[src/rtl/circular_buffer_pkg.sv]
// circular_buffer_pkg: shared types and constants for the circular trace buffer and its reader
package circular_buffer_pkg;
  typedef enum logic [2:0] {IDLE, ISSUE, CAPTURE, SEND, DONE} state_e;
  localparam int BYTES_PER_WORD = 4;
  localparam int N_DEFAULT = 6;
endpackage

[src/rtl/cb_word_serializer.sv]
// cb_word_serializer: splits a loaded 32-bit word into a valid/ready byte stream, LSB first
module cb_word_serializer
  import circular_buffer_pkg::*;
(
  input  logic        clk_i,
  input  logic        rst_ni,
  input  logic        load_i,
  input  logic [31:0] word_i,
  input  logic        ready_i,
  output logic [7:0]  byte_o,
  output logic        valid_o,
  output logic        last_o
);
  localparam int CNT_W = $clog2(BYTES_PER_WORD);
  logic [31:0] word_q, word_d;
  logic [CNT_W-1:0] cnt_q, cnt_d;
  logic valid_q, valid_d;
  logic fire;
  assign fire = valid_q & ready_i;
  assign last_o = cnt_q == CNT_W'(BYTES_PER_WORD - 1);
  assign valid_o = valid_q;
  assign byte_o = word_q[{cnt_q, 3'b000} +: 8];
  always_comb begin
    word_d = load_i ? word_i : word_q;
    cnt_d = load_i ? '0 : fire ? cnt_q + 1'b1 : cnt_q;
    valid_d = load_i ? 1'b1 : (fire && last_o) ? 1'b0 : valid_q;
  end
  always_ff @(posedge clk_i or negedge rst_ni) begin
    if (!rst_ni) begin
      word_q <= '0;
      cnt_q <= '0;
      valid_q <= 1'b0;
    end else begin
      word_q <= word_d;
      cnt_q <= cnt_d;
      valid_q <= valid_d;
    end
  end
endmodule

[src/rtl/circular_buffer_reader.sv]
// circular_buffer_reader: walks a range of trace buffer entries and streams them out as bytes
module circular_buffer_reader
  import circular_buffer_pkg::*;
#(
  parameter int N = N_DEFAULT,
  parameter int IDX_W = 20
) (
  input  logic             clk_i,
  input  logic             rst_ni,
  input  logic             start_i,
  input  logic [N-1:0]     first_idx_i,
  input  logic [N:0]       num_words_i,
  output logic [IDX_W-1:0] read_index_o,
  input  logic [31:0]      read_data_i,
  output logic [7:0]       byte_o,
  output logic             byte_valid_o,
  input  logic             byte_ready_i,
  output logic             busy_o,
  output logic             done_o
);
  localparam logic [N:0] DEPTH = {1'b1, {N{1'b0}}};
  state_e state_q, state_d;
  logic [N-1:0] idx_q, idx_d;
  logic [N:0] rem_q, rem_d;
  logic last, word_sent;
  cb_word_serializer u_ser (
    .clk_i  (clk_i),
    .rst_ni (rst_ni),
    .load_i (state_q == CAPTURE),
    .word_i (read_data_i),
    .ready_i(byte_ready_i),
    .byte_o (byte_o),
    .valid_o(byte_valid_o),
    .last_o (last)
  );
  assign word_sent = byte_valid_o & byte_ready_i & last;
  assign read_index_o = {{(IDX_W - N){1'b0}}, idx_q};
  assign busy_o = state_q inside {ISSUE, CAPTURE, SEND};
  assign done_o = state_q == DONE;
  always_comb begin
    state_d = state_q;
    idx_d = idx_q;
    rem_d = rem_q;
    case (state_q)
      IDLE: if (start_i) begin
        idx_d = first_idx_i;
        rem_d = num_words_i == '0 ? DEPTH : num_words_i;
        state_d = ISSUE;
      end
      ISSUE: state_d = CAPTURE;
      CAPTURE: state_d = SEND;
      SEND: if (word_sent) begin
        rem_d = rem_q - 1'b1;
        idx_d = idx_q + 1'b1;
        state_d = rem_q == (N+1)'(1) ? DONE : ISSUE;
      end
      default: state_d = IDLE;
    endcase
  end
  always_ff @(posedge clk_i or negedge rst_ni) begin
    if (!rst_ni) begin
      state_q <= IDLE;
      idx_q <= '0;
      rem_q <= '0;
    end else begin
      state_q <= state_d;
      idx_q <= idx_d;
      rem_q <= rem_d;
    end
  end
endmodule

[config.mk]
export PLATFORM = ihp-sg13g2
export DESIGN_NAME = circular_buffer_reader
export DESIGN_NICKNAME = d
export VERILOG_FILES = /design/src/rtl/circular_buffer_pkg.sv /design/src/rtl/cb_word_serializer.sv /design/src/rtl/circular_buffer_reader.sv
export SDC_FILE = /design/constraint.sdc
export NUM_CORES = 1
export LEC_CHECK = 0
export BUFFER_PORTS_ARGS = -buffer_cell sg13g2_buf_2
export CORE_MARGIN = 20
export CORE_UTILIZATION = 42
export DETAILED_ROUTE_END_ITERATION = 10
export PLACE_DENSITY = 0.8
export SETUP_SLACK_MARGIN = 0.4
export SYNTH_ARGS = -nofsm -noshare
export SYNTH_HDL_FRONTEND = slang
export SYNTH_SLANG_ARGS = --single-unit
[constraint.sdc]
create_clock -name clk_i -period 1 [get_ports clk_i]
set_input_delay 0.05 -clock clk_i [delete_from_list [all_inputs] [get_ports clk_i]]
set_output_delay 0.05 -clock clk_i [all_outputs]
set_load 0.03 [all_outputs]
### Word level (Yosys, flattened, before mapping)

Index checks and enable logic that the tools add are counted.

* output and inout port bits: 31
* word-level logic and storage cells: 44
* register bits: 51

* bitwise operators: 2
* add/sub/neg operators: 3
* shifts and indexed selects: 1
* equality and inequality tests: 8
* reductions and logical operators: 9
* mux-type cells: 15

Operators with widths (number)
* variable part select 32 x 6 -> 8 bit: 1
* 2-to-1 mux 7 bit: 3
* one-hot mux 7 bit (2 select lines): 1
* 2-to-1 mux 6 bit: 2
* one-hot mux 3 bit (4 select lines): 1
* one-hot mux 6 bit (2 select lines): 1
* 2-to-1 mux 3 bit: 3
* equality test 7 x 1 -> 1 bit, second input constant: 1
* zero test 7 bit: 1
* subtractor 7 x 1 -> 7 bit, second input constant: 1
* adder 6 x 1 -> 6 bit, second input constant: 1
* equality test 3 x 2 -> 1 bit, second input constant: 2
* nonzero test 2 bit: 3
* 2-to-1 mux 2 bit: 2
* != test 2 bit, second input constant: 2
* equality test 3 x 1 -> 1 bit, second input constant: 1
* equality test 3 bit, second input constant: 1
* zero test 3 bit: 1
* AND reduction 3 bit: 1
* nonzero test 3 bit: 1
* adder 2 x 1 -> 2 bit, second input constant: 1
* AND 1 bit: 2
* equality test 2 bit, second input constant: 1
* 2-to-1 mux 1 bit: 2
* other kinds (2): 2

### Depth between registers and ports, before layout

Gate-level depths: netlist of run 1.

* word-level depth: 4
* mapped depth: 6

### Hierarchy

A second synthesis of run 1 with hierarchy kept.

* cells, all modules: 238
* area, all modules: 4952.9 um^2

Modules (own cells, without submodules)
* cb_word_serializer: seq. area each 1714.6 um^2, instances 1, cells an instance 90, area an instance 2879.5 um^2
* circular_buffer_reader: seq. area each 783.8 um^2, instances 1, cells an instance 148, area an instance 2073.5 um^2

### Least setup slack after synthesis of run 1

OpenSTA, ideal clock, no wires.

* path type: flip-flop to flip-flop
* start point: reg u_ser.valid_q (netlist: u_ser.valid_o)
* end point: reg idx_q[0]
* setup time: 0.128 ns
* data arrival time: 0.953 ns
* path buffers: 1
* stages on the path, launching flop included: 6
* required time: 0.872 ns
* setup slack: -0.081 ns
* period minus slack after synthesis: 1.081 ns
* cells stage by stage: dfrbpq_1 -> and4_1 -> a22oi_1 -> buf_4 -> or4_1 -> o21ai_1

* cells in the longest elaborated chain, start to end: 4

Ends and longest elaborated chain
* from (decl): RTL line cb_word_serializer.sv:17 `logic valid_q, valid_d;`
* from (signal assigned): RTL line cb_word_serializer.sv:36 `valid_q <= valid_d;`
* AND 1 bit (2 in series): RTL line circular_buffer_reader.sv:36 `assign word_sent = byte_valid_o & byte_ready_i & last;`
* != test 2 bit (no line)
* AND reduction 3 bit (no line)
* to (signal assigned): RTL line circular_buffer_reader.sv:67 `idx_q <= idx_d;`
* to (decl): RTL line circular_buffer_reader.sv:23 `logic [N-1:0] idx_q, idx_d;`

No other way between the ends.
A chain may end at the register's enable or synchronous reset.

### Worst setup path in the final report of run 1

* start point: reg u_ser.cnt_q[0]
* end point: reg idx_q[0]

* cells in the longest elaborated chain, start to end: 4

Ends and longest elaborated chain
* from (decl): RTL line cb_word_serializer.sv:16 `logic [CNT_W-1:0] cnt_q, cnt_d;`
* from (signal assigned): RTL line cb_word_serializer.sv:35 `cnt_q <= cnt_d;`
* equality test 2 bit: RTL line cb_word_serializer.sv:20 `assign last_o = cnt_q == CNT_W'(BYTES_PER_WORD - 1);`
* AND 1 bit: RTL line circular_buffer_reader.sv:36
* != test 2 bit (no line)
* AND reduction 3 bit (no line)

No other way between the ends.

==> reports/qor.txt, run 1 <==
Crit path kind = reg -> reg
Max-fanout violation count = 0
WHS Path Cells = 2
CP startpoint kind = register
Vias/cell = 6.39
Vias in the first global route = 2,350
Routed wl Metal4 = 737 µm
Seq/Total Area, Yosys = 52.0%
Syn Area/Cell = 20.2 µm²
Routability Congestion = 0.511
Synth Cell Area = 4800 µm²
Global-route wire length before repair = 16,800 µm
Wire per inst = 33.2 µm
Fin cells = 387
Final WS setup = -119 ps
Ys Warns = 1
Area Growth Syn to Fin = 44.0%
Gate count of the mapped netlist = 238
# fillers = 485
Die area = 21,600 µm²
Synth cell types = 31
Pleak = 319 nW
DRT Pass-1 Iters = 4
Post-layout nets = 431
Final Core Density = 63.6%
Setup-failing EPs final = 46
Max-Cap Viols = 0
H-tree depth = 3
DIE HEIGHT = 147 µm
Pin count of the biggest net entering global routing = 9
WL Metal2 = 7580 µm
Final Cycle Share = 112%
Multi-input gate area = 2010 µm²
Ratio of cells with drive above 1 in the final layout = 35.4%
CTS sink count = 51
R2R setup slack = -120 ps
Crit. End Element = register
Worst slew margin = 90.4%
P_int = 7.18 mW
WL Metal3 = 4520 µm
Clock Power Share = 8.4%
Worst-margin pin slew = 241 ps
Post-layout min period = 1120 ps
Clk_skew = 7.19 ps
IO buf count = 65
Hold Vio Cnt, Final = 0
Non-Filler Cell Area, Final = 6910 µm²
Status = complete, but fails checks
Detailed router's first-iteration violation count = 226
Clock transition at path regs = 50 ps
I/O pin count = 80
Worst Path Required = 1090 ps
Tap cell count = 0
Worst Reg-to-Reg Cells = 6
DRC = 0
Yosys reg bits = 51
Hold Crit Class = in -> reg
Failing checks = setup timing
Hold Startpoint = read_data_i[22]
Clock tree buffer depth = 2
DR vias = 2,471
Post-Place Cells = 334
Register area = 2520 µm²
Switching fraction of total power = 28.0%
Worst setup path startpoint = u_ser.cnt_q[0]
Final Slew Violations = 0
Antenna Cells = 0
Worst skew pair latency = 230 ps
Combinational power share = 46.3%
R2R Path Start = u_ser.cnt_q[0]
Final Hold Slack = 14.7 ps
Placed inst area = 5690 µm²
Final wirelength = 12,800 µm
PD cells = 1440 nW/µm²
Total Power = 9.98 mW
Switching power = 2.80 mW
Worst vdd ir = 9.13 mV
Crit-path max FO = 7
Die W = 147 µm
RSZ-0062 raised after global routing = true
Rows = 27
Sequential power share = 45.3%
Highest Clock Rate = 893 MHz
TritonCTS clock tree = done
Initial antenna violation count = 0
WP data arrival = 1210 ps
CTS Buf Count = 9
Initial core utilization = 44.2%
Hpwl dp = 8130 µm
Total GRT Usage = 7.08%
Core area = 10,900 µm²
Antenna viol nets, final = 0
Root Buffer = buf_4
Total gr overflow = 0
==> cell families (layout without fill, tap and decap cells) <==
logic type	Yosys count	count (layout)	share of synthesized area (%)
AO/OA/AOI/OAI	33	33	7.40
XOR/XNOR	2	2	0.605
buffers and inverters	40	176	6.91
flip-flops	51	51	52.0
multiplexers	41	41	18.8
other	1	14	0.151
AND/OR/NAND/NOR	70	70	14.1
==> state kept, by name, indices dropped and copies added (netlist names) <==
register	flops
u_ser.word_q	32
rem_q	7
idx_q	6
state_q	3
u_ser.cnt_q	2
u_ser.valid_o	1
==> through the flow <==
| stage | TNS (ps) | worst slack [ps] |
|---|---|---|
| 3_3_place_gp | 0 | 50.8 |
| 3_5_place_dp | 0 | 0.0691 |
| 2_1_floorplan | 0 | 42.3 |
| 6_report | -1500 | -119 |
| 4_1_cts | 0 | 14.5 |
| 5_1_grt | -2970 | -155 |
==> cell type report <==
type,count,area share (%)
Clock buffer,11,2.10
Multi-Input combinational cell,146,29.1
Clock inverter,5,0.394
Sequential cell,51,36.5
Inverter,12,1.02
Timing Repair Buffer,148,29.4
Tie cell,14,1.47
==> synthesized netlist by cell type <==
library cell | count | share of area, %
buf_8 | 1 | 0.49
a221oi_1 | 2 | 0.60
or4_1 | 2 | 0.60
mux2_1 | 33 | 12
or3_1 | 11 | 2.9
and4_1 | 2 | 0.60
buf_1 | 16 | 2.4
nand2b_1 | 6 | 1.1
nor2b_1 | 5 | 0.94
tielo | 1 | 0.15
a21o_1 | 5 | 1.3
nor2_2 | 1 | 0.23
a22oi_1 | 12 | 2.7
xor2_1 | 2 | 0.60
nor3_1 | 4 | 0.76
a21oi_1 | 5 | 0.94
o21ai_1 | 8 | 1.5
dfrbpq_1 | 51 | 52
buf_2 | 6 | 1.1
nand3_1 | 3 | 0.57
or2_1 | 2 | 0.38
nand3b_1 | 2 | 0.53
nor2_1 | 15 | 2.3
nor4_1 | 2 | 0.45
a21oi_2 | 1 | 0.30
and2_1 | 4 | 0.76
buf_4 | 5 | 1.5
nand4_1 | 4 | 0.91
nand2_1 | 7 | 1.1
inv_1 | 12 | 1.4
mux4_1 | 8 | 6.3
==> path summary, 6_finish.rpt <==
kind	endpoint
min in group asynchronous	u_ser.word_q[30]
setup reg to reg	idx_q[0]
setup / recovery	idx_q[0]
hold reg to reg	state_q[0]
hold / removal	u_ser.word_q[22]
max in group asynchronous	state_q[0]
==> power groups by stage <==
stage                     clock network [mW]  logic, mW  registers, mW
after floorplan                            0       2.23           4.48
after CTS                              0.844       3.91           4.46
final                                  0.838       4.62           4.52
after global routing                   0.918       4.88           4.58
after global placement                     0       3.10           4.40
after detailed placement                   0       3.17           4.45
==> worst max-delay path, cell delays in order, from the launching register on <==
cell and delay [ps]:
dfrbpq_2 220, and4_1 200, a22oi_1 110, buf_2 150
buf_1 90, or4_1 170, o21ai_1 60
==> cell usage in the layout, fill, tap and decap left out, types with 10 or more instances in the layout <==
cell type,instances
tielo,14
a22oi_1,12
dfrbpq_1,38
buf_1,37
dlygate4sd3_1,10
buf_2,58
buf_4,20
nor2_1,14
dfrbpq_2,13
mux2_1,33
inv_1,16
or3_1,11
buf_8,28
==> layer usage <==
metal / vias to the layer above / track usage (%) / share of wire (%)
Metal5: - / 0 / 0
Metal2: 1180 / 20.4 / 59
Metal3: 126 / 8.93 / 35
Metal1: 1165 / - / -
Metal4: 0 / 0.537 / 5.7
==> repair_timing <==
action	in CTS	in global routing
resized for setup	68	28
hold buffers	3	7
setup buffers	16	11
endpoints found under the hold margin	3	7
cloned	0	0
pin swaps	11	15
endpoints found under the setup margin	68	68
(Power assumes the default switching activity.)
==> run 2, diff against run 1 <==
--- a/config.mk
+++ b/config.mk
@@ -6,7 +6,7 @@
 export NUM_CORES = 1
 export LEC_CHECK = 0
 export BUFFER_PORTS_ARGS = -buffer_cell sg13g2_buf_2
-export CORE_MARGIN = 20
+export CORE_MARGIN = 25
 export CORE_UTILIZATION = 42
 export DETAILED_ROUTE_END_ITERATION = 10
 export PLACE_DENSITY = 0.8
==> reports/qor.txt, run 2 (same netlist as run 1, synthesis figures left out) <==
Status = complete, but fails checks
Failing checks = setup timing
I/O pin count = 80 (unchanged)
Crit. End Element = register
Top routing layer used = Metal5
CP startpoint kind = register
Vias in the first global route = 2,374 (+1.0%)
DRC = 0 (unchanged)
Ratio of cells with drive above 1 in the final layout = 35.1% (-0.29 points)
Antenna viol nets, final = 0 (unchanged)
Final WS setup = -63.4 ps (+55.8 ps)
Max-fanout violation count = 0 (unchanged)
Max incr delay on CP = 210 ps (about the same)
Biggest regs = u_ser.word_q (32), rem_q (7), idx_q (6)
Clock tree buffer depth = 2 (unchanged)
Initial core utilization = 44.4% (+0.20 points)
Most frequent cells in the layout = buf_2 (65), dfrbpq_1 (39), mux2_1 (33), buf_1 (33), dlygate4sd3_1 (21)
DIE HEIGHT = 157 µm (+6.8%)
Most common cell after layout, fill and taps aside = buf_2
Core area = 10,800 µm² (-0.45%)
Fin cells = 393 (+1.6%)
Initial antenna violation count = 0 (unchanged)
Pin count of the biggest net entering global routing = 9 (unchanged)
Worst-margin pin slew = 255 ps (+13.8 ps)
Critical path's top delay family = simple AND/OR/NAND/NOR gates
Detailed router's first-iteration violation count = 217 (-4.0%)
Post-layout nets = 437 (+1.4%)
Crit path kind = reg -> reg
Final Slew Violations = 0 (unchanged)
Post-Place Cells = 331 (-0.90%)
Rows = 27 (unchanged)
Total GRT Usage = 6.31% (-0.78 points)
Pre-CTS setup slack = -5.71 ps (-5.78 ps)
Post-layout min period = 1060 ps (-55.8 ps)
Largest Register = u_ser.word_q
Wire per inst = 32.8 µm (-1.2%)
Critical path, cell by cell = and4_1 -> a22oi_1 -> buf_2 -> buf_1 -> or4_1 -> o21ai_1
Hold Crit Class = in -> reg
Slowest CP cell = dfrbpq_2
IO buf count = 65 (unchanged)
Worst slew margin = 89.8% (-0.55 points)
RSZ-0062 raised after global routing = true
H-tree depth = 3 (unchanged)
Hpwl dp = 8150 µm (+0.27%)
Critical path buffers and inverters = 2 (unchanged)
# fillers = 471 (-2.9%)
Worst Path Required = 1100 ps (about the same)
Final wirelength = 12,900 µm (+0.30%)
Worst skew pair latency = 230 ps (about the same)
Clock transition at path regs = 50 ps (about the same)
Worst vdd ir = 11.8 mV (+30%)
Final Cycle Share = 106% (-5.6 points)
Setup-failing EPs final = 15 (-67%)
Antenna Cells = 0 (unchanged)
Register area = 2520 µm² (about the same)
Global-route wire length before repair = 17,000 µm (+0.81%)
Multi-input gate area = 2020 µm² (+0.36%)
WL Metal3 = 4740 µm (+4.9%)
Die W = 157 µm (+6.8%)
Area Growth Syn to Fin = 45.2%
DR vias = 2,448 (-0.93%)
WL Metal2 = 7450 µm (-1.7%)
Hold Vio Cnt, Final = 0 (unchanged)
PD cells = 1390 nW/µm² (-3.9%)
TritonCTS clock tree = done
Crit-path max FO = 6 (-1)
Highest Clock Rate = 940 MHz (+5.2%)
Routability Congestion = 0.510 (-0.20%)
CTS Buf Count = 9 (unchanged)
Clk_skew = 6.33 ps (-0.858 ps)
Max-Cap Viols = 0 (unchanged)
WP data arrival = 1160 ps (-50 ps)
DRT Pass-1 Iters = 4 (unchanged)
Routed wl Metal4 = 648 µm (-12%)
Die area = 24,600 µm² (+14%)
Max FFs per register = 32 (unchanged)
CTS sink count = 51 (unchanged)
Total gr overflow = 0 (unchanged)
Total Power = 9.67 mW (-3.1%)
Root Buffer = buf_4
Tap cell count = 0 (unchanged)
Vias/cell = 6.23 (-2.4%)
Pleak = 316 nW (-0.86%)
run 2: cell types whose count changed in the layout (fill, tap and decap cells not counted), moves of 3 or more:
| cell | previous run | this run |
|---|---|---|
| buf_1 | 37 | 33 |
| nor2_1 | 14 | 11 |
| buf_2 | 58 | 65 |
| nor2_2 | 2 | 5 |
| buf_8 | 28 | 20 |
| dlygate4sd3_1 | 10 | 21 |
run 2: path summary, 6_finish.rpt:
path	start	endpoint	slack [ps]	cells after the start
max	u_ser.cnt_q[1]	idx_q[0]	-60	6
min	read_data_i[16]	u_ser.word_q[16]	10	2
max reg2reg	u_ser.cnt_q[1]	idx_q[0]	-60	6
min reg2reg	u_ser.word_q[5]	u_ser.word_q[5]	320	1
max in group asynchronous	rst_ni	u_ser.word_q[27]	550	3
min in group asynchronous	rst_ni	state_q[1]	60	1
run 2: cell type report:
cell class | count | area share [%]
inverter | 12 | 0.963
multi-input combinational | 146 | 29.0
timing repair buffer | 154 | 30.0
clock buffer | 11 | 2.08
tie | 14 | 1.46
clock inverter | 5 | 0.390
sequential | 51 | 36.1
run 2: repair_timing:
action / CTS / global route
setup buffers: 16 / 9
endpoints found under the hold margin: 0 / 21
endpoints found under the setup margin: 67 / 68
gates resized for setup: 71 / 25
pin swaps: 11 / 11
hold buffers: 0 / 21
run 2: metal layers:
metal,up-vias,track usage [%]
Metal2,1167,17.5
Metal5,-,0
Metal3,101,8.58
Metal4,4,0.263
Metal1,1176,-
run 2: per-stage QoR:
step | area, µm² | hold WS (ps) | setup TNS (ps) | utilization [%]
6_report | 6970 | 10.7 | -474 | 64.4
3_3_place_gp | 5610 | 238 | 0 | 51.8
5_1_grt | 6970 | -10.8 | -1700 | 64.4
3_5_place_dp | 5610 | 240 | -7.49 | 51.8
2_1_floorplan | 5040 | 147 | 0 | -
4_1_cts | 6400 | 1.29 | 0 | 59.1
run 2: power by group:
| part | total (mW) | internal, mW | switching [mW] |
|---|---|---|---|
| Clock | 0.837 | 0.370 | 0.466 |
| Combinational | 4.32 | 2.52 | 1.80 |
| Sequential | 4.51 | 4.07 | 0.439 |
==> run 3, diff against run 2 <==
--- a/config.mk
+++ b/config.mk
@@ -7,9 +7,9 @@
 export LEC_CHECK = 0
 export BUFFER_PORTS_ARGS = -buffer_cell sg13g2_buf_2
 export CORE_MARGIN = 25
-export CORE_UTILIZATION = 42
+export CORE_UTILIZATION = 40
 export DETAILED_ROUTE_END_ITERATION = 10
-export PLACE_DENSITY = 0.8
+export PLACE_DENSITY = 0.77
 export SETUP_SLACK_MARGIN = 0.4
 export SYNTH_ARGS = -nofsm -noshare
 export SYNTH_HDL_FRONTEND = slang
==> reports/qor.txt, run 3 (same netlist as run 1, synthesis figures left out) <==
Critical path buffers and inverters = 6 (+4)
Initial core utilization = 41.6% (-2.7 points)
Combinational power share = 46.2% (+1.5 points)
Biggest regs = u_ser.word_q (32), rem_q (7), idx_q (6)
PD cells = 1380 nW/µm² (-0.34%)
Tap cell count = 0 (unchanged)
Detailed router's first-iteration violation count = 269 (+24%)
I/O pin count = 80 (unchanged)
Most frequent cells in the layout = buf_2 (70), dfrbpq_1 (40), buf_1 (38), mux2_1 (33), dlygate4sd3_1 (31)
Crit path kind = reg -> reg
Wire per inst = 33.5 µm (+2.4%)
Highest Clock Rate = 899 MHz (-4.4%)
Rows = 28 (+3.7%)
Hold Crit Class = in -> reg
Most common cell after layout, fill and taps aside = buf_2
Pleak = 349 nW (+10%)
Antenna viol nets, final = 0 (unchanged)
WL Metal2 = 7950 µm (+6.7%)
Total GRT Usage = 6.13% (-0.18 points)
Most frequent CP cell = buf_1
CTS sink count = 51 (unchanged)
DIE HEIGHT = 160 µm (+1.7%)
Final WS setup = -113 ps (-49.3 ps)
DRT Pass-1 Iters = 5 (+1)
Switching power = 2.92 mW (+7.8%)
Post-layout nets = 457 (+4.6%)
RSZ-0062 raised after global routing = true
Slowest CP cell = dfrbpq_2
DRC = 0 (unchanged)
CTS Buf Count = 9 (unchanged)
Die W = 160 µm (+1.7%)
DR vias = 2,630 (+7.4%)
Crit-path max FO = 3 (-3)
Max-Cap Viols = 0 (unchanged)
Post-Place Cells = 334 (+0.91%)
Worst skew pair latency = 240 ps (about the same)
Status = complete, but fails checks
CP startpoint kind = register
Core area = 11,500 µm² (+6.5%)
Failing checks = setup timing
Clock Power Share = 8.6% (about the same)
WL Metal3 = 4740 µm (about the same)
Max FFs per register = 32 (unchanged)
# fillers = 506 (+7.4%)
Root Buffer = buf_4
Total gr overflow = 0 (unchanged)
Routability Congestion = 0.500 (-1.9%)
Final Slew Violations = 0 (unchanged)
Final Cycle Share = 111% (+4.9 points)
Area Growth Syn to Fin = 51.6%
WHS Path Cells = 2 (unchanged)
Post-layout min period = 1110 ps (+49.3 ps)
Critical path's top delay family = buffers and inverters
Final wirelength = 13,900 µm (+7.6%)
Max incr delay on CP = 210 ps (about the same)
Vias/cell = 6.37 (+2.2%)
Sequential power share = 45.2% (-1.5 points)
Setup TNS = -795 ps (-321 ps)
Max-fanout violation count = 0 (unchanged)
Worst Path Required = 1130 ps (+30 ps)
Setup-failing EPs final = 27 (+12)
Hold Vio Cnt, Final = 0 (unchanged)
Initial antenna violation count = 0 (unchanged)
Total Power = 10.1 mW (+4.1%)
IO buf count = 65 (unchanged)
Fin cells = 413 (+5.1%)
Largest Register = u_ser.word_q
Top routing layer used = Metal5
R2R setup slack = -110 ps (-50 ps)
Clock transition at path regs = 50 ps (about the same)
Pin count of the biggest net entering global routing = 9 (unchanged)
Hpwl dp = 8330 µm (+2.2%)
Worst-margin pin slew = 214 ps (-40.7 ps)
Vias in the first global route = 2,408 (+1.4%)
Switching fraction of total power = 29.0% (+1.0 points)
Critical path depth = 8 (+2)
Worst Reg-to-Reg Cells = 8 (+2)
Die area = 25,500 µm² (+3.4%)
Ratio of cells with drive above 1 in the final layout = 33.9% (-1.2 points)
Global-route wire length before repair = 17,500 µm (+3.0%)
Worst vdd ir = 9.61 mV (-19%)
Final Hold Slack = 20.7 ps (+9.96 ps)
Critical path, cell by cell = buf_1 -> nand4_1 -> buf_1 -> buf_1 -> buf_1 -> buf_1 -> buf_2 -> a21o_1
Clock tree buffer depth = 2 (unchanged)
TritonCTS clock tree = done
Worst slew margin = 91.5% (+1.6 points)
H-tree depth = 3 (unchanged)
Antenna Cells = 0 (unchanged)
P_int = 7.14 mW (+2.6%)
Routed wl Metal4 = 1160 µm (+79%)
WP data arrival = 1240 ps (+80 ps)
Clk_skew = 6.54 ps (+0.208 ps)
Pre-CTS setup slack = -15.2 ps (-9.50 ps)
Crit. End Element = register
==> run 3: cell types whose count changed in the layout (fill, tap and decap cells not counted), sizes merged <==
cell,before,now
buf,144,154
dlygate4sd3,21,31
==> run 3: metal layers <==
metal | GRT usage (%) | up-vias
Metal1 | - | 1216
Metal2 | 17.9 | 1253
Metal3 | 7.73 | 159
Metal4 | 0.0697 | 2
Metal5 | 0 | -
==> run 3: timing repair <==
action,in CTS,in global routing
setup buffers,22,10
endpoints found under the setup margin,68,68
gates resized for setup,83,18
pin swaps,10,12
endpoints found under the hold margin,12,19
hold buffers,12,19
gates cloned,0,0
==> run 3: path summary, 6_finish.rpt <==
check | from | end
worst max-delay path | u_ser.cnt_q[0] | u_ser.valid_o
worst min-delay path | read_data_i[20] | u_ser.word_q[20]
worst max register to register | u_ser.cnt_q[0] | u_ser.valid_o
worst min register to register | state_q[2] | state_q[0]
max in group asynchronous | rst_ni | u_ser.word_q[25]
min in group asynchronous | rst_ni | state_q[1]
==> run 3: final cells by class <==
| type | count | area (µm²) | share of cell area [%] |
|---|---|---|---|
| Tie cell | 14 | 102 | 1.40 |
| Sequential cell | 51 | 2520 | 34.6 |
| Inverter | 12 | 68.9 | 0.947 |
| Clock inverter | 5 | 27.2 | 0.374 |
| Timing Repair Buffer | 174 | 2410 | 33.1 |
| Clock buffer | 11 | 145 | 1.99 |
| Multi-Input combinational cell | 146 | 2010 | 27.6 |
==> run 3: power by group through the flow <==
stage	Combinational (mW)	Sequential, mW	Clock (mW)
2_1_floorplan	2.23	4.48	0
3_3_place_gp	3.03	4.42	0
3_5_place_dp	3.11	4.46	0
4_1_cts	4.28	4.48	0.833
5_1_grt	4.91	4.63	0.951
6_report	4.65	4.55	0.861
==> run 3: stage by stage <==
step                instance area [µm²]  utilization, %
floorplan                          5040               -
finish                             7280            63.1
global placement                   5630            48.8
global route                       7280            63.1
detailed placement                 5630            48.8
CTS                                6780            58.8
